--- config.mk ---
export PLATFORM = ihp-sg13g2
export DESIGN_NAME = essr_access_arbiter_flat
export DESIGN_NICKNAME = d
export VERILOG_FILES = /design/src/rtl/essr_access_arbiter_pkg.sv /design/src/rtl/essr_access_arbiter_if.sv /design/src/rtl/essr_access_arbiter_rr_pick.sv /design/src/rtl/essr_access_arbiter.sv /design/src/flat_wrapper.sv
export SDC_FILE = /design/constraint.sdc
export NUM_CORES = 1
export LEC_CHECK = 0
export ABC_CLOCK_PERIOD_IN_PS = 4400
export BUFFER_PORTS_ARGS = -buffer_cell sg13g2_buf_2
export CAP_MARGIN = 20
export CORE_UTILIZATION = 64
export DETAILED_ROUTE_END_ITERATION = 6
export GPL_ROUTABILITY_DRIVEN = 0
export PLACE_DENSITY = 0.87
export SETUP_SLACK_MARGIN = 0.5
export SYNTH_ARGS = -nofsm -noshare
export SYNTH_HDL_FRONTEND = slang
export SYNTH_HIERARCHICAL = 1
export SYNTH_SLANG_ARGS = --single-unit
--- constraint.sdc ---
create_clock -name clk_i -period 4.4 [get_ports clk_i]
set_input_delay 0.66 -clock clk_i [delete_from_list [all_inputs] [get_ports clk_i]]
set_output_delay 0.66 -clock clk_i [all_outputs]
set_load 0.02 [all_outputs]
--- src/rtl/essr_access_arbiter_pkg.sv ---
// Shared types for the essr access arbiter: FSM states and operation encodings.
package essr_access_arbiter_pkg;

    typedef enum logic [1:0] {
        S_IDLE,
        S_DRIVE,
        S_CHECK,
        S_DONE
    } state_e;

    localparam logic OP_SET = 1'b1;
    localparam logic OP_CLR = 1'b0;

endpackage

--- src/rtl/essr_access_arbiter_if.sv ---
// Requester/cell bundle around the arbiter; slave is the arbiter side.
interface essr_access_arbiter_if #(
    parameter int NREQ = 5
);
    logic [NREQ-1:0] req;
    logic [NREQ-1:0] op;
    logic [NREQ-1:0] gnt;
    logic            busy;
    logic            done;
    logic            err;
    logic            essr_x;
    logic            essr_z;
    logic            essr_g;

    modport slave (
        input  req, op, essr_g,
        output gnt, busy, done, err, essr_x, essr_z
    );

    modport master (
        output req, op, essr_g,
        input  gnt, busy, done, err, essr_x, essr_z
    );
endinterface

--- src/rtl/essr_access_arbiter_rr_pick.sv ---
// Combinational round-robin picker: first set request above ptr, wrapping around.
module rr_pick #(
    parameter int NREQ = 5,
    parameter int IW   = $clog2(NREQ)
) (
    input  logic [NREQ-1:0] req_i,
    input  logic [IW-1:0]   ptr_i,
    output logic [NREQ-1:0] gnt_o,
    output logic [IW-1:0]   idx_o
);
    logic found;
    int   c;

    always_comb begin
        found = 1'b0;
        idx_o = '0;
        c     = 0;
        for (int k = 1; k <= NREQ; k++) begin
            c = (int'(ptr_i) + k) % NREQ;
            if (!found && req_i[c]) begin
                found = 1'b1;
                idx_o = IW'(c);
            end
        end
        gnt_o = found ? (NREQ'(1) << idx_o) : '0;
    end
endmodule

--- src/rtl/essr_access_arbiter.sv ---
// Shares one essr set/reset cell among NREQ requesters: grant, pulse x or z, await g.
module essr_access_arbiter
    import essr_access_arbiter_pkg::*;
#(
    parameter int NREQ      = 5,
    parameter int PULSE_LEN = 2,
    parameter int TIMEOUT   = 8,
    parameter int CW        = 4
) (
    input  logic clk_i,
    input  logic r_i,
    essr_access_arbiter_if.slave bus
);
    localparam int IW = $clog2(NREQ);

    state_e          state_q, state_d;
    logic [CW-1:0]   cnt_q, cnt_d;
    logic [IW-1:0]   ptr_q, ptr_d;
    logic [IW-1:0]   idx_q, idx_d;
    logic            op_q, op_d;
    logic [NREQ-1:0] gnt_q, gnt_d;
    logic            busy_q, busy_d;
    logic            done_q, done_d;
    logic            err_q, err_d;
    logic            x_q, x_d;
    logic            z_q, z_d;

    logic [NREQ-1:0] pick_gnt;
    logic [IW-1:0]   pick_idx;

    rr_pick #(.NREQ(NREQ), .IW(IW)) u_pick (
        .req_i (bus.req),
        .ptr_i (ptr_q),
        .gnt_o (pick_gnt),
        .idx_o (pick_idx)
    );

    always_comb begin
        state_d = state_q;
        cnt_d   = cnt_q;
        ptr_d   = ptr_q;
        idx_d   = idx_q;
        op_d    = op_q;
        gnt_d   = gnt_q;
        done_d  = 1'b0;
        err_d   = 1'b0;
        x_d     = 1'b0;
        z_d     = 1'b0;
        case (state_q)
            S_IDLE: begin
                if (|bus.req) begin
                    state_d = S_DRIVE;
                    gnt_d   = pick_gnt;
                    idx_d   = pick_idx;
                    op_d    = bus.op[pick_idx];
                    cnt_d   = '0;
                    x_d     = bus.op[pick_idx];
                    z_d     = ~bus.op[pick_idx];
                end
            end
            S_DRIVE: begin
                // Drive registers are loaded one edge ahead so the pulse spans DRIVE exactly.
                if (cnt_q == CW'(PULSE_LEN - 1)) begin
                    state_d = S_CHECK;
                    cnt_d   = '0;
                end else begin
                    cnt_d = cnt_q + 1'b1;
                    x_d   = op_q;
                    z_d   = ~op_q;
                end
            end
            S_CHECK: begin
                if (bus.essr_g == op_q) begin
                    state_d = S_DONE;
                    done_d  = 1'b1;
                end else if (cnt_q == CW'(TIMEOUT - 1)) begin
                    state_d = S_DONE;
                    done_d  = 1'b1;
                    err_d   = 1'b1;
                end else begin
                    cnt_d = cnt_q + 1'b1;
                end
            end
            S_DONE: begin
                state_d = S_IDLE;
                gnt_d   = '0;
                ptr_d   = idx_q;
            end
            default: state_d = S_IDLE;
        endcase
        busy_d = (state_d != S_IDLE);
    end

    always_ff @(posedge clk_i) begin
        if (r_i) begin
            state_q <= S_IDLE;
            cnt_q   <= '0;
            ptr_q   <= IW'(NREQ - 1);
            idx_q   <= '0;
            op_q    <= OP_CLR;
            gnt_q   <= '0;
            busy_q  <= 1'b0;
            done_q  <= 1'b0;
            err_q   <= 1'b0;
            x_q     <= 1'b0;
            z_q     <= 1'b0;
        end else begin
            state_q <= state_d;
            cnt_q   <= cnt_d;
            ptr_q   <= ptr_d;
            idx_q   <= idx_d;
            op_q    <= op_d;
            gnt_q   <= gnt_d;
            busy_q  <= busy_d;
            done_q  <= done_d;
            err_q   <= err_d;
            x_q     <= x_d;
            z_q     <= z_d;
        end
    end

    assign bus.gnt    = gnt_q;
    assign bus.busy   = busy_q;
    assign bus.done   = done_q;
    assign bus.err    = err_q;
    assign bus.essr_x = x_q;
    assign bus.essr_z = z_q;
endmodule
--- src/flat_wrapper.sv ---
// flat-port wrapper written by rule: the top's interface ports become plain ports
module essr_access_arbiter_flat import essr_access_arbiter_pkg::*;
#(
    parameter int NREQ      = 5,
    parameter int PULSE_LEN = 2,
    parameter int TIMEOUT   = 8,
    parameter int CW        = 4
)
  (clk_i, r_i, bus_req, bus_op, bus_essr_g, bus_gnt, bus_busy, bus_done, bus_err, bus_essr_x, bus_essr_z);
  essr_access_arbiter_if #(.NREQ(NREQ)) bus_i ();
  input  logic clk_i;
  input  logic r_i;
  input wire logic [$bits(bus_i.req)-1:0] bus_req;
  input wire logic [$bits(bus_i.op)-1:0] bus_op;
  input wire logic [$bits(bus_i.essr_g)-1:0] bus_essr_g;
  output wire logic [$bits(bus_i.gnt)-1:0] bus_gnt;
  output wire logic [$bits(bus_i.busy)-1:0] bus_busy;
  output wire logic [$bits(bus_i.done)-1:0] bus_done;
  output wire logic [$bits(bus_i.err)-1:0] bus_err;
  output wire logic [$bits(bus_i.essr_x)-1:0] bus_essr_x;
  output wire logic [$bits(bus_i.essr_z)-1:0] bus_essr_z;
  assign bus_i.req = bus_req;
  assign bus_i.op = bus_op;
  assign bus_i.essr_g = bus_essr_g;
  assign bus_gnt = bus_i.gnt;
  assign bus_busy = bus_i.busy;
  assign bus_done = bus_i.done;
  assign bus_err = bus_i.err;
  assign bus_essr_x = bus_i.essr_x;
  assign bus_essr_z = bus_i.essr_z;
  essr_access_arbiter #(.NREQ(NREQ), .PULSE_LEN(PULSE_LEN), .TIMEOUT(TIMEOUT), .CW(CW)) u_core (.clk_i(clk_i), .r_i(r_i), .bus(bus_i));
endmodule
==> summary.txt, run 1 <==
Outcome
  • Outcome: completed

STA
  • Slew at the pin closest to its max-slew limit: 0.364 ns
  • Max-fanout violation count: 0
  • Number of slew-limit violations in the final report: 0
  • Time the final worst path needs with I/O delays and setup: 2.41 ns
  • Final Skew: 0.00370 ns
  • Count of endpoints failing setup in the final report: 0
  • Period Utilization, post-route: 54.8%
  • RSZ-0062 raised after global routing: false
  • Final TNS setup: 0 ns
  • Relative slew slack: 85.5%
  • Number of failing hold endpoints at the final stage: 0
  • Max frequency: 0.415 GHz

Logic synthesis
  • Most common cell in the synthesized netlist: sg13g2_nand2_1
  • Gate count after technology mapping: 255
  • Mapped Avg Cell Area: 13.6 um2
  • Main flop type after synthesis: sg13g2_dfrbpq_1
  • Post-synthesis sequential element count: 23
  • Largest cells by area after synthesis: sg13g2_dfrbpq_1 33%, sg13g2_nand2_1 6.3%, sg13g2_a21oi_1 5.2%
  • Register area share after synthesis: 32.6%
  • Warnings from Yosys: 5
  • Synth unique cells: 34
  • Post-synthesis instance area: 0.00346 mm2
  • Area leader, netlist: sg13g2_dfrbpq_1
  • Synth top area share: 32.6%
  • Top cells by count, synth: 30 x sg13g2_nand2_1, 23 x sg13g2_dfrbpq_1, 20 x sg13g2_a21oi_1, 20 x sg13g2_o21ai_1, 15 x sg13g2_nand3_1

Setup path
  • Reg-to-reg endpoint: u_core/bus.essr_z
  • Critical path fanouts, max: 7
  • Origin of the worst setup path: bus_req[3]
  • Critical path type: in -> reg
  • Reg2reg path depth: 12
  • Crit path launch type: input pin
  • Critical path data arrival time: 2.49 ns
  • Critical path required time: 4.48 ns
  • Critical R2R Launch: u_core/ptr_q[2]
  • R2R Setup Slk: 2.02 ns
  • Worst setup EP type: register

Clocking
  • CTS hold repair buffers: 0
  • Post-CTS setup buffer count: 0
  • Clock-pin slew on the worst setup and hold paths: 0.04 ns
  • Level count of the clock H-tree: 2
  • Clock latency at the later pin of the worst-skew pair: 0.19 ns
  • CTS-repair resized insts: 0
  • Buffer depth of the longest clock path: 2
  • Number of sinks driven by the clock tree: 23
  • Inserted Clock Buffers: 5
  • Root Buffer Master: sg13g2_buf_4
  • CTS tree: done

Drt
  • Metal3 wire length: 3080 um
  • Wire length per cell after detailed routing: 20.8 um
  • Number of antenna-violating nets in the routed design: 0
  • Metal4 Wirelength: 261 um
  • Initial DRT Pass Iterations: 4
  • Vias post-DR: 1891
  • Total routed wirelength: 6400 um
  • DRC Markers: 0
  • Per-cell via count in the routed design: 6.14
  • Iteration-0 DRC count of the detailed router: 107
  • DRT Metal2 WL: 3060 um

Finish
  • P&R area growth vs syn: 11.5%
  • Final antenna diode count: 0
  • Final Util: 73.6%
  • Net total in the final layout: 322
  • Fillers: 256
  • Layout cell share with drive strength beyond 1: 12.0%

GRT
  • Global route overflow: 0
  • GRT Resource Usage Total: 7.94%
  • Global-route wire length before repair: 10900 um
  • Initial antenna violation count: 0
  • Pin count of the biggest net entering global routing: 9
  • Via count of the first global-routing pass: 1918

Hold path
  • End point of the worst hold path: u_core/idx_q[2]
  • Min-Delay Path Class: reg -> reg
  • Origin of the worst min-delay path: u_core/idx_q[2]
  • Number of cells on the worst hold path: 2

Flow run
  • Number of max-capacitance violations reported: 0

Die
  • Top Ports: 23
  • Starting utilization of the core area: 66.0%
  • Height of the die: 108 um
  • Chip Width: 108 um
  • Standard-cell rows: 19
  • Core area: 0.00524 mm2
  • Tap Cells: 0
  • Die ar.: 0.0118 mm2

Place
  • Dpl hpwl: 5130 um
  • Port-buffer cells: 22

Pwr
  • Power per unit of standard cell area: 152 mW/mm2
  • Static Leakage: 0.102 uW
  • Peak VDD IR: 1.67 mV
## routing by layer
metal   vias to the layer above  share of wire (%)  track usage [%]
Metal5                        -              0.031                0
Metal2                      821                 48             19.6
Metal4                        2                4.1                0
Metal3                       68                 48             13.0
Metal1                     1000                  -                -
## where the power goes
part | switching [uW] | total, uW | internal (uW)
clock | 41.6 | 84.1 | 42.5
sequential | 16.5 | 335 | 319
combinational | 102 | 168 | 66.3
## flip-flops by register name, indices dropped and copies added, names as in the netlist
name,cells
u_core/ptr_q,3
u_core/idx_q,3
u_core/cnt_q,4
u_core/op_q,1
u_core/state_q,2
u_core/bus.busy,1
u_core/bus.err,1
u_core/bus.done,1
u_core/bus.essr_z,1
u_core/bus.gnt,5
u_core/bus.essr_x,1
## metrics by stage
stage	instance area, um2	cells	hold slack [ns]	worst slack, ns	total power [uW]
2_1_floorplan	3620	277	0.273	2.13	461
6_report	3860	308	0.306	1.99	588
4_1_cts	3860	308	0.308	2.03	590
3_3_place_gp	3780	302	0.288	1.93	502
5_1_grt	3860	308	0.331	1.83	621
3_5_place_dp	3780	302	0.295	1.83	504
## cell families after synthesis
| logic type | Yosys count | share of synthesized area, % |
|---|---|---|
| other | 1 | 0.210 |
| flip-flops | 23 | 32.6 |
| AND/OR/NAND/NOR | 130 | 34.5 |
| multiplexers | 10 | 6.40 |
| buffers and inverters | 27 | 6.82 |
| XOR/XNOR | 3 | 1.26 |
| AO/OA/AOI/OAI | 61 | 18.2 |
## worst max-delay path: stages
cell             delay [ns]
sg13g2_buf_2           0.09
sg13g2_nor2b_1         0.10
sg13g2_a22oi_1         0.09
sg13g2_a221oi_1        0.26
sg13g2_nor2b_1         0.18
sg13g2_a22oi_1         0.11
sg13g2_a21o_1          0.14
sg13g2_o21ai_1         0.26
sg13g2_mux2_1          0.22
sg13g2_or2_1           0.10
sg13g2_a22oi_1         0.13
sg13g2_a21o_1          0.14
## final cells by class
type                    instances  area (um2)  share of cell area (%)
clock buffers                   5        72.6                    1.88
clock inverters                 1        5.44                   0.141
inverters                      12        67.1                    1.74
multi-input cells             204        2090                    54.1
flip-flops and latches         23        1130                    29.2
tie cells                      23         167                    4.33
repair buffers                 40         330                    8.56
## cells in the final DEF, fill, tap and decap left out, types with 11 or more instances in the layout
master / n
sg13g2_nand2_1: 30
sg13g2_tiehi: 23
sg13g2_nand3_1: 15
sg13g2_inv_1: 12
sg13g2_buf_2: 22
sg13g2_buf_1: 18
sg13g2_a21oi_1: 20
sg13g2_or2_1: 11
sg13g2_dfrbpq_1: 23
sg13g2_nor2_1: 14
sg13g2_o21ai_1: 20
## worst max-delay path by stage
stage                                   end  slack, ns  depth (start not counted)
after floorplan           u_core/bus.essr_z       2.13                         12
after global placement    u_core/bus.essr_z       1.93                         12
after detailed placement  u_core/bus.essr_z       1.83                         12
after CTS                 u_core/bus.essr_z       2.03                         12
after global routing      u_core/bus.essr_z       1.83                         12
final                     u_core/bus.essr_z       1.99                         12
No activity file was read; power rests on OpenSTA's default activity.
==> run 2, diff against run 1 <==
--- a/config.mk
+++ b/config.mk
@@ -5,13 +5,14 @@
 export SDC_FILE = /design/constraint.sdc
 export NUM_CORES = 1
 export LEC_CHECK = 0
-export ABC_CLOCK_PERIOD_IN_PS = 4400
+export ABC_AREA = 1
+export ABC_CLOCK_PERIOD_IN_PS = 2000
 export BUFFER_PORTS_ARGS = -buffer_cell sg13g2_buf_2
 export CAP_MARGIN = 20
-export CORE_UTILIZATION = 64
+export CORE_UTILIZATION = 54
 export DETAILED_ROUTE_END_ITERATION = 6
 export GPL_ROUTABILITY_DRIVEN = 0
-export PLACE_DENSITY = 0.87
+export PLACE_DENSITY = 0.78
 export SETUP_SLACK_MARGIN = 0.5
 export SYNTH_ARGS = -nofsm -noshare
 export SYNTH_HDL_FRONTEND = slang
==> constraint.sdc (replaced) <==
create_clock -name clk_i -period 2 [get_ports clk_i]
set_input_delay 0.3 -clock clk_i [delete_from_list [all_inputs] [get_ports clk_i]]
set_output_delay 0.3 -clock clk_i [all_outputs]
set_load 0.02 [all_outputs]
==> summary.txt, run 2 <==
Die
  • Core area: 0.00595 mm2
  • Tap Cells: 0
  • Starting utilization of the core area: 57.3%
  • Standard-cell rows: 20
  • Chip Width: 114 um
  • Height of the die: 114 um
  • Top Ports: 23
  • Die ar.: 0.0131 mm2

Logic synthesis
  • Fraction of the mapped netlist area in compound gates: 11.6%
  • Register area share after synthesis: 33.0%
  • Share of synthesized area spent on multiplexers: 0%
  • Simple-gate area share of the yosys netlist: 44.3%
  • Top cells by count, synth: 72 x sg13g2_nand2_1, 33 x sg13g2_inv_1, 25 x sg13g2_a21oi_1, 25 x sg13g2_nand3_1, 23 x sg13g2_dfrbpq_1
  • Synth unique cells: 25
  • Post-synthesis instance area: 0.00341 mm2
  • Gate count after technology mapping: 288
  • Area leader, netlist: sg13g2_dfrbpq_1
  • Post-synthesis sequential element count: 23
  • Warnings from Yosys: 5
  • Most common cell in the synthesized netlist: sg13g2_nand2_1
  • Xor and xnor area share after synthesis: 1.70%
  • Main flop type after synthesis: sg13g2_dfrbpq_1
  • Largest cells by area after synthesis: sg13g2_dfrbpq_1 33%, sg13g2_nand2_1 15%, sg13g2_nand2_2 7.0%
  • Combinational family with the most area after synthesis: simple AND/OR/NAND/NOR gates
  • Synth top area share: 33.0%
  • Mapped Avg Cell Area: 11.8 um2

STA
  • Slew at the pin closest to its max-slew limit: 0.182 ns
  • Count of endpoints failing setup in the final report: 0
  • Relative slew slack: 92.7%
  • Max-fanout violation count: 0
  • Period Utilization, post-route: 98.6%
  • Number of slew-limit violations in the final report: 0
  • RSZ-0062 raised after global routing: true
  • Time the final worst path needs with I/O delays and setup: 1.97 ns
  • Final Skew: 0.00781 ns
  • Number of failing hold endpoints at the final stage: 0
  • Max frequency: 0.507 GHz

Clocking
  • Number of sinks driven by the clock tree: 23
  • Buffer depth of the longest clock path: 2
  • Inserted Clock Buffers: 5
  • Root Buffer Master: sg13g2_buf_4
  • CTS tree: done
  • Level count of the clock H-tree: 2
  • Clock-pin slew on the worst setup and hold paths: 0.05 ns
  • Clock latency at the later pin of the worst-skew pair: 0.19 ns

Setup path
  • Ordered cell list for the critical path: buf_1 > xnor2_1 > nand2_1 > nand2_2 > nand2_2 > nand2_2 > nand2_2 > nand2b_2 > a21oi_2 > buf_2 > buf_1 > nand3_1 > nand2_1 > nor2_2 > buf_1 > buf_1 > buf_1 > buf_1 > nand3_1 > nor2_1 > nand2_1 > a21oi_1
  • Crit path launch type: register
  • Slowest cell on the critical path: sg13g2_dfrbpq_2
  • Worst setup EP type: register
  • Critical path data arrival time: 2.03 ns
  • Worst stage delay on the critical path: 0.23 ns
  • Critical path fanouts, max: 6
  • Critical path type: reg -> reg
  • Most common cell type on the critical path: sg13g2_buf_1
  • Critical path required time: 2.06 ns

Outcome
  • Outcome: completed

GRT
  • Initial antenna violation count: 0
  • Pin count of the biggest net entering global routing: 9
  • Via count of the first global-routing pass: 2119
  • Global route overflow: 0
  • GRT Resource Usage Total: 7.96%
  • Global-route wire length before repair: 11800 um

Drt
  • Wire length per cell after detailed routing: 18.6 um
  • Metal4 Wirelength: 658 um
  • Vias post-DR: 2232
  • DRT Metal2 WL: 3750 um
  • Iteration-0 DRC count of the detailed router: 123
  • Initial DRT Pass Iterations: 4
  • Total routed wirelength: 7550 um
  • Number of antenna-violating nets in the routed design: 0
  • Metal3 wire length: 3100 um
  • Per-cell via count in the routed design: 5.50
  • DRC Markers: 0

Pwr
  • Net switching fraction of the power: 26.8%
  • Comb power frac: 29.3%
  • Static Leakage: 0.125 uW
  • Switch Pwr: 342 uW
  • Sequential power share: 54.7%
  • Cell internal pwr: 936 uW
  • Clk pwr share: 16.0%
  • Power per unit of standard cell area: 288 mW/mm2
  • Peak VDD IR: 3.44 mV

Finish
  • Layout cell share with drive strength beyond 1: 28.1%
  • Final Util: 74.7%
  • Most frequent cells in the layout: 64 x sg13g2_buf_1, 58 x sg13g2_nand2_1, 36 x sg13g2_nand2_2
  • Number of standard cells in the layout, taps in and fillers out: 406
  • Area of the multi-input gates: 0.00206 mm2
  • Most common cell after layout, fill and taps aside: sg13g2_buf_1
  • Fillers: 263
  • Final antenna diode count: 0
  • Flip-flop count of the largest register, all copies and words added: 5
  • P&R area growth vs syn: 30.4%
  • Net total in the final layout: 418
  • Register area: 0.00113 mm2

Place
  • Cell count after placement: 337
  • Dpl hpwl: 4990 um
  • Port-buffer cells: 22

Hold path
  • Min-Delay Path Class: in -> reg

Flow run
  • Number of max-capacitance violations reported: 0
==> run 2: cell count changes after synthesis, sizes merged, moves of 10 or more <==
cell   change
nand2     +62
nor2      +18
buf       -12
nand3     +10
or2       -12
inv       +28
==> run 2: final cells by class <==
| type | instances | area share, % |
|---|---|---|
| Multi-Input combinational cell | 221 | 46.3 |
| Sequential cell | 23 | 25.5 |
| Timing Repair Buffer | 91 | 16.4 |
| Inverter | 40 | 6.08 |
| Clock buffer | 7 | 1.96 |
| Tie cell | 23 | 3.75 |
| Clock inverter | 1 | 0.122 |
==> run 2: path summary, 6_finish.rpt <==
path,startpoint,endpoint,slack (ns),cells past startpoint
worst max-delay path,u_core/ptr_q[0],u_core/bus.gnt[0],0.03,22
worst min-delay path,r_i,u_core/cnt_q[0],0.28,2
worst max register to register,u_core/ptr_q[0],u_core/bus.gnt[0],0.03,22
worst min register to register,u_core/bus.gnt[3],u_core/bus.gnt[3],0.30,2
==> run 2: power groups by stage <==
| stage | sequential [uW] | combinational (uW) | clock, uW |
|---|---|---|---|
| after floorplan | 715 | 201 | 0 |
| after global placement | 707 | 279 | 0 |
| after detailed placement | 708 | 283 | 0 |
| after CTS | 700 | 333 | 211 |
| after global routing | 704 | 412 | 229 |
| final | 700 | 374 | 204 |
==> run 2: logic make-up after synthesis <==
group,count (synthesis)
other,1
and+or+nand+nor,176
DFF,23
AOI/OAI and AO/OA,41
xor gates and xnor gates,4
buffers and inverters,43
==> run 2: repair_timing <==
| action | in CTS | in global routing |
|---|---|---|
| hold buffers | 0 | 0 |
| endpoints found under the setup margin | 11 | 11 |
| setup buffers | 49 | 12 |
| pin swaps | 23 | 14 |
| gates resized for setup | 21 | 17 |
| endpoints found under the hold margin | 0 | 0 |
==> run 2: routing by layer <==
layer	part of all wire [%]	global-route usage [%]	vias to the layer above
Metal5	0.48	0	-
Metal4	8.7	0.442	2
Metal3	41	12.3	125
Metal2	50	20.1	963
Metal1	-	-	1142
==> run 2: per-stage QoR <==
| step | TNS, ns | instance area (um2) | power [uW] | setup WS (ns) | hold WS [ns] |
|---|---|---|---|---|---|
| after floorplan | 0 | 3580 | 917 | 0.327 | 0.269 |
| after global placement | 0 | 3780 | 985 | 0.0750 | 0.285 |
| after detailed placement | 0 | 3780 | 991 | 0.0495 | 0.292 |
| after CTS | 0 | 4290 | 1240 | 0.189 | 0.279 |
| after global routing | -0.438 | 4450 | 1340 | -0.110 | 0.273 |
| final | 0 | 4450 | 1280 | 0.0285 | 0.284 |
==> run 2: worst max-delay path, delay by kind of cell (launching register included) <==
family          cells  cell delay, ns
simple gates       12            0.77
buf+inv             7            0.53
flops               1            0.23
xor+xnor            1            0.16
compound gates      2            0.13
==> run 3, diff against run 2 <==
--- a/config.mk
+++ b/config.mk
@@ -7,7 +7,7 @@
 export LEC_CHECK = 0
 export ABC_AREA = 1
 export ABC_CLOCK_PERIOD_IN_PS = 2000
-export BUFFER_PORTS_ARGS = -buffer_cell sg13g2_buf_2
+export BUFFER_PORTS_ARGS = -buffer_cell sg13g2_buf_4
 export CAP_MARGIN = 20
 export CORE_UTILIZATION = 54
 export DETAILED_ROUTE_END_ITERATION = 6
==> summary.txt, run 3 (synthesis results as in run 2) <==
Clocking
  • CTS tree: done
  • Clock-pin slew on the worst setup and hold paths: 0.05 ns
  • Inserted Clock Buffers: 5
  • Clock latency at the later pin of the worst-skew pair: 0.19 ns
  • Buffer depth of the longest clock path: 2
  • Level count of the clock H-tree: 2
  • Root Buffer Master: sg13g2_buf_4
  • CTS hold repair buffers: 0
  • Number of sinks driven by the clock tree: 23

Setup path
  • Critical path required time: 2.07 ns
  • Crit path buffers/inverters: 3
  • Slowest cell on the critical path: sg13g2_dfrbpq_2
  • Ordered cell list for the critical path: nand2_2 > nand2_2 > nand2_2 > nand2_1 > nand3_1 > nand3_1 > nand2_2 > nand2_2 > buf_1 > nor3_1 > nor2_1 > nand2_1 > nor2_2 > inv_4 > buf_1 > nand2b_1 > nand2_2 > nand2_2 > nand2_2 > nand2_2 > nand2_2 > a21oi_2
  • Critical path type: reg -> reg
  • Worst stage delay on the critical path: 0.27 ns
  • Crit path launch type: register
  • Critical path data arrival time: 2.10 ns
  • Reg2reg path depth: 22
  • Cell type group with the largest total delay on the critical path: simple AND/OR/NAND/NOR gates
  • Worst setup EP type: register
  • Most common cell type on the critical path: sg13g2_nand2_2
  • Reg-to-reg endpoint: u_core/bus.essr_x
  • R2R Setup Slk: -0.03 ns
  • Critical path fanouts, max: 8
  • Critical R2R Launch: u_core/ptr_q[2]

STA
  • Max-fanout violation count: 0
  • Number of slew-limit violations in the final report: 0
  • Relative slew slack: 92.3%
  • Count of endpoints failing setup in the final report: 2
  • Period Utilization, post-route: 102%
  • Final Skew: 0.00472 ns
  • Time the final worst path needs with I/O delays and setup: 2.03 ns
  • Number of failing hold endpoints at the final stage: 0
  • Final TNS setup: -0.0535 ns
  • Final worst slack: -0.0340 ns
  • Slew at the pin closest to its max-slew limit: 0.192 ns
  • Worst Hold Slack: 0.259 ns
  • RSZ-0062 raised after global routing: true
  • Max frequency: 0.492 GHz

Finish
  • Flip-flop count of the largest register, all copies and words added: 5
  • Most common cell after layout, fill and taps aside: sg13g2_nand2_1
  • Cell area after layout: 0.00451 mm2
  • Most frequent cells in the layout: 61 x sg13g2_nand2_1, 54 x sg13g2_buf_1, 33 x sg13g2_nand2_2
  • Layout cell share with drive strength beyond 1: 28.9%
  • Final Util: 75.8%
  • Final antenna diode count: 0
  • Net total in the final layout: 410
  • Area of the multi-input gates: 0.00205 mm2
  • Fillers: 282
  • Register area: 0.00113 mm2
  • P&R area growth vs syn: 32.3%

GRT
  • Initial antenna violation count: 0
  • Via count of the first global-routing pass: 2059
  • GRT Resource Usage Total: 7.67%
  • Pin count of the biggest net entering global routing: 9
  • Global route overflow: 0
  • Global-route wire length before repair: 11400 um

Drt
  • Metal3 wire length: 3050 um
  • Wire length per cell after detailed routing: 18.7 um
  • Total routed wirelength: 7440 um
  • Number of antenna-violating nets in the routed design: 0
  • Vias post-DR: 2197
  • DRC Markers: 0
  • Iteration-0 DRC count of the detailed router: 122
  • DRT Metal2 WL: 3980 um
  • Top routing layer in use: Metal4
  • Metal4 Wirelength: 418 um
  • Initial DRT Pass Iterations: 4
  • Per-cell via count in the routed design: 5.52

Die
  • Starting utilization of the core area: 57.3%
  • Top Ports: 23
  • Standard-cell rows: 20
  • Tap Cells: 0
  • Chip Width: 114 um
  • Die ar.: 0.0131 mm2
  • Height of the die: 114 um
  • Core area: 0.00595 mm2

Place
  • Post-detailed-placement cell area: 0.00390 mm2
  • Port-buffer cells: 22
  • Dpl hpwl: 4950 um

Hold path
  • Origin of the worst min-delay path: r_i
  • End point of the worst hold path: u_core/cnt_q[2]
  • Number of cells on the worst hold path: 2
  • Min-Delay Path Class: in -> reg

Flow run
  • Number of max-capacitance violations reported: 0

Outcome
  • Outcome: complete, but fails checks
  • Violations in the final reports: negative setup slack

Pwr
  • Peak VDD IR: 3.29 mV
  • Power per unit of standard cell area: 285 mW/mm2
  • Static Leakage: 0.120 uW
run 3: cell count changes in the layout (fill, tap and decap cells not counted):
cell / before / now
sg13g2_buf_1: 64 / 54
sg13g2_nand2_2: 36 / 33
sg13g2_buf_4: 5 / 27
sg13g2_nand2_1: 58 / 61
sg13g2_nor2b_2: 2 / 4
sg13g2_nor2b_1: 5 / 3
sg13g2_buf_2: 28 / 8
run 3: through the flow:
stage	cells	worst slack, ns	power (uW)
2_1_floorplan	310	0.327	917
3_3_place_gp	337	0.0113	999
3_5_place_dp	337	-0.0510	1000
4_1_cts	383	0.186	1250
5_1_grt	398	-0.191	1350
6_report	398	-0.0340	1290
run 3: timing repair:
| item | in CTS | in global routing |
|---|---|---|
| setup buffers | 38 | 15 |
| resized for setup | 15 | 23 |
| endpoints found under the setup margin | 11 | 11 |
| pin swaps | 28 | 28 |
run 3: worst register-to-register path, delay by kind of cell, from the launching register on:
| family | cells | stage delay [ns] |
|---|---|---|
| and+or+nand+nor | 18 | 1.34 |
| buffers and inverters | 3 | 0.22 |
| DFF | 1 | 0.27 |
| AOI/OAI and AO/OA | 1 | 0.08 |
run 3: report_power, final:
part / switching (uW) / internal [uW] / total (uW)
Clock: 104 / 105 / 209
Combinational: 218 / 159 / 377
Sequential: 21.0 / 680 / 701
run 3: cell type report:
class                   instances  area share, %
multi-input cells             221           45.6
flip-flops and latches         23           25.1
repair buffers                 83           17.6
inverters                      40           6.00
tie cells                      23           3.70
clock buffers                   7           1.93
clock inverters                 1          0.121
run 3: how the worst max path moves through the flow:
stage                         start                end  slack [ns]  depth (start not counted)
global route        u_core/ptr_q[2]  u_core/bus.essr_x       -0.19                         22
floorplan           u_core/ptr_q[2]        u_core/op_q        0.33                         25
detailed placement  u_core/ptr_q[1]  u_core/bus.essr_x       -0.05                         21
finish              u_core/ptr_q[2]  u_core/bus.essr_x       -0.03                         22
global placement    u_core/ptr_q[1]  u_core/bus.essr_x        0.01                         21
CTS                 u_core/ptr_q[2]        u_core/op_q        0.19                         24
run 3: layer usage:
metal | track usage (%) | vias to the layer above
Metal5 | 0 | -
Metal1 | - | 1127
Metal4 | 0.184 | 0
Metal3 | 11.6 | 101
Metal2 | 19.9 | 969
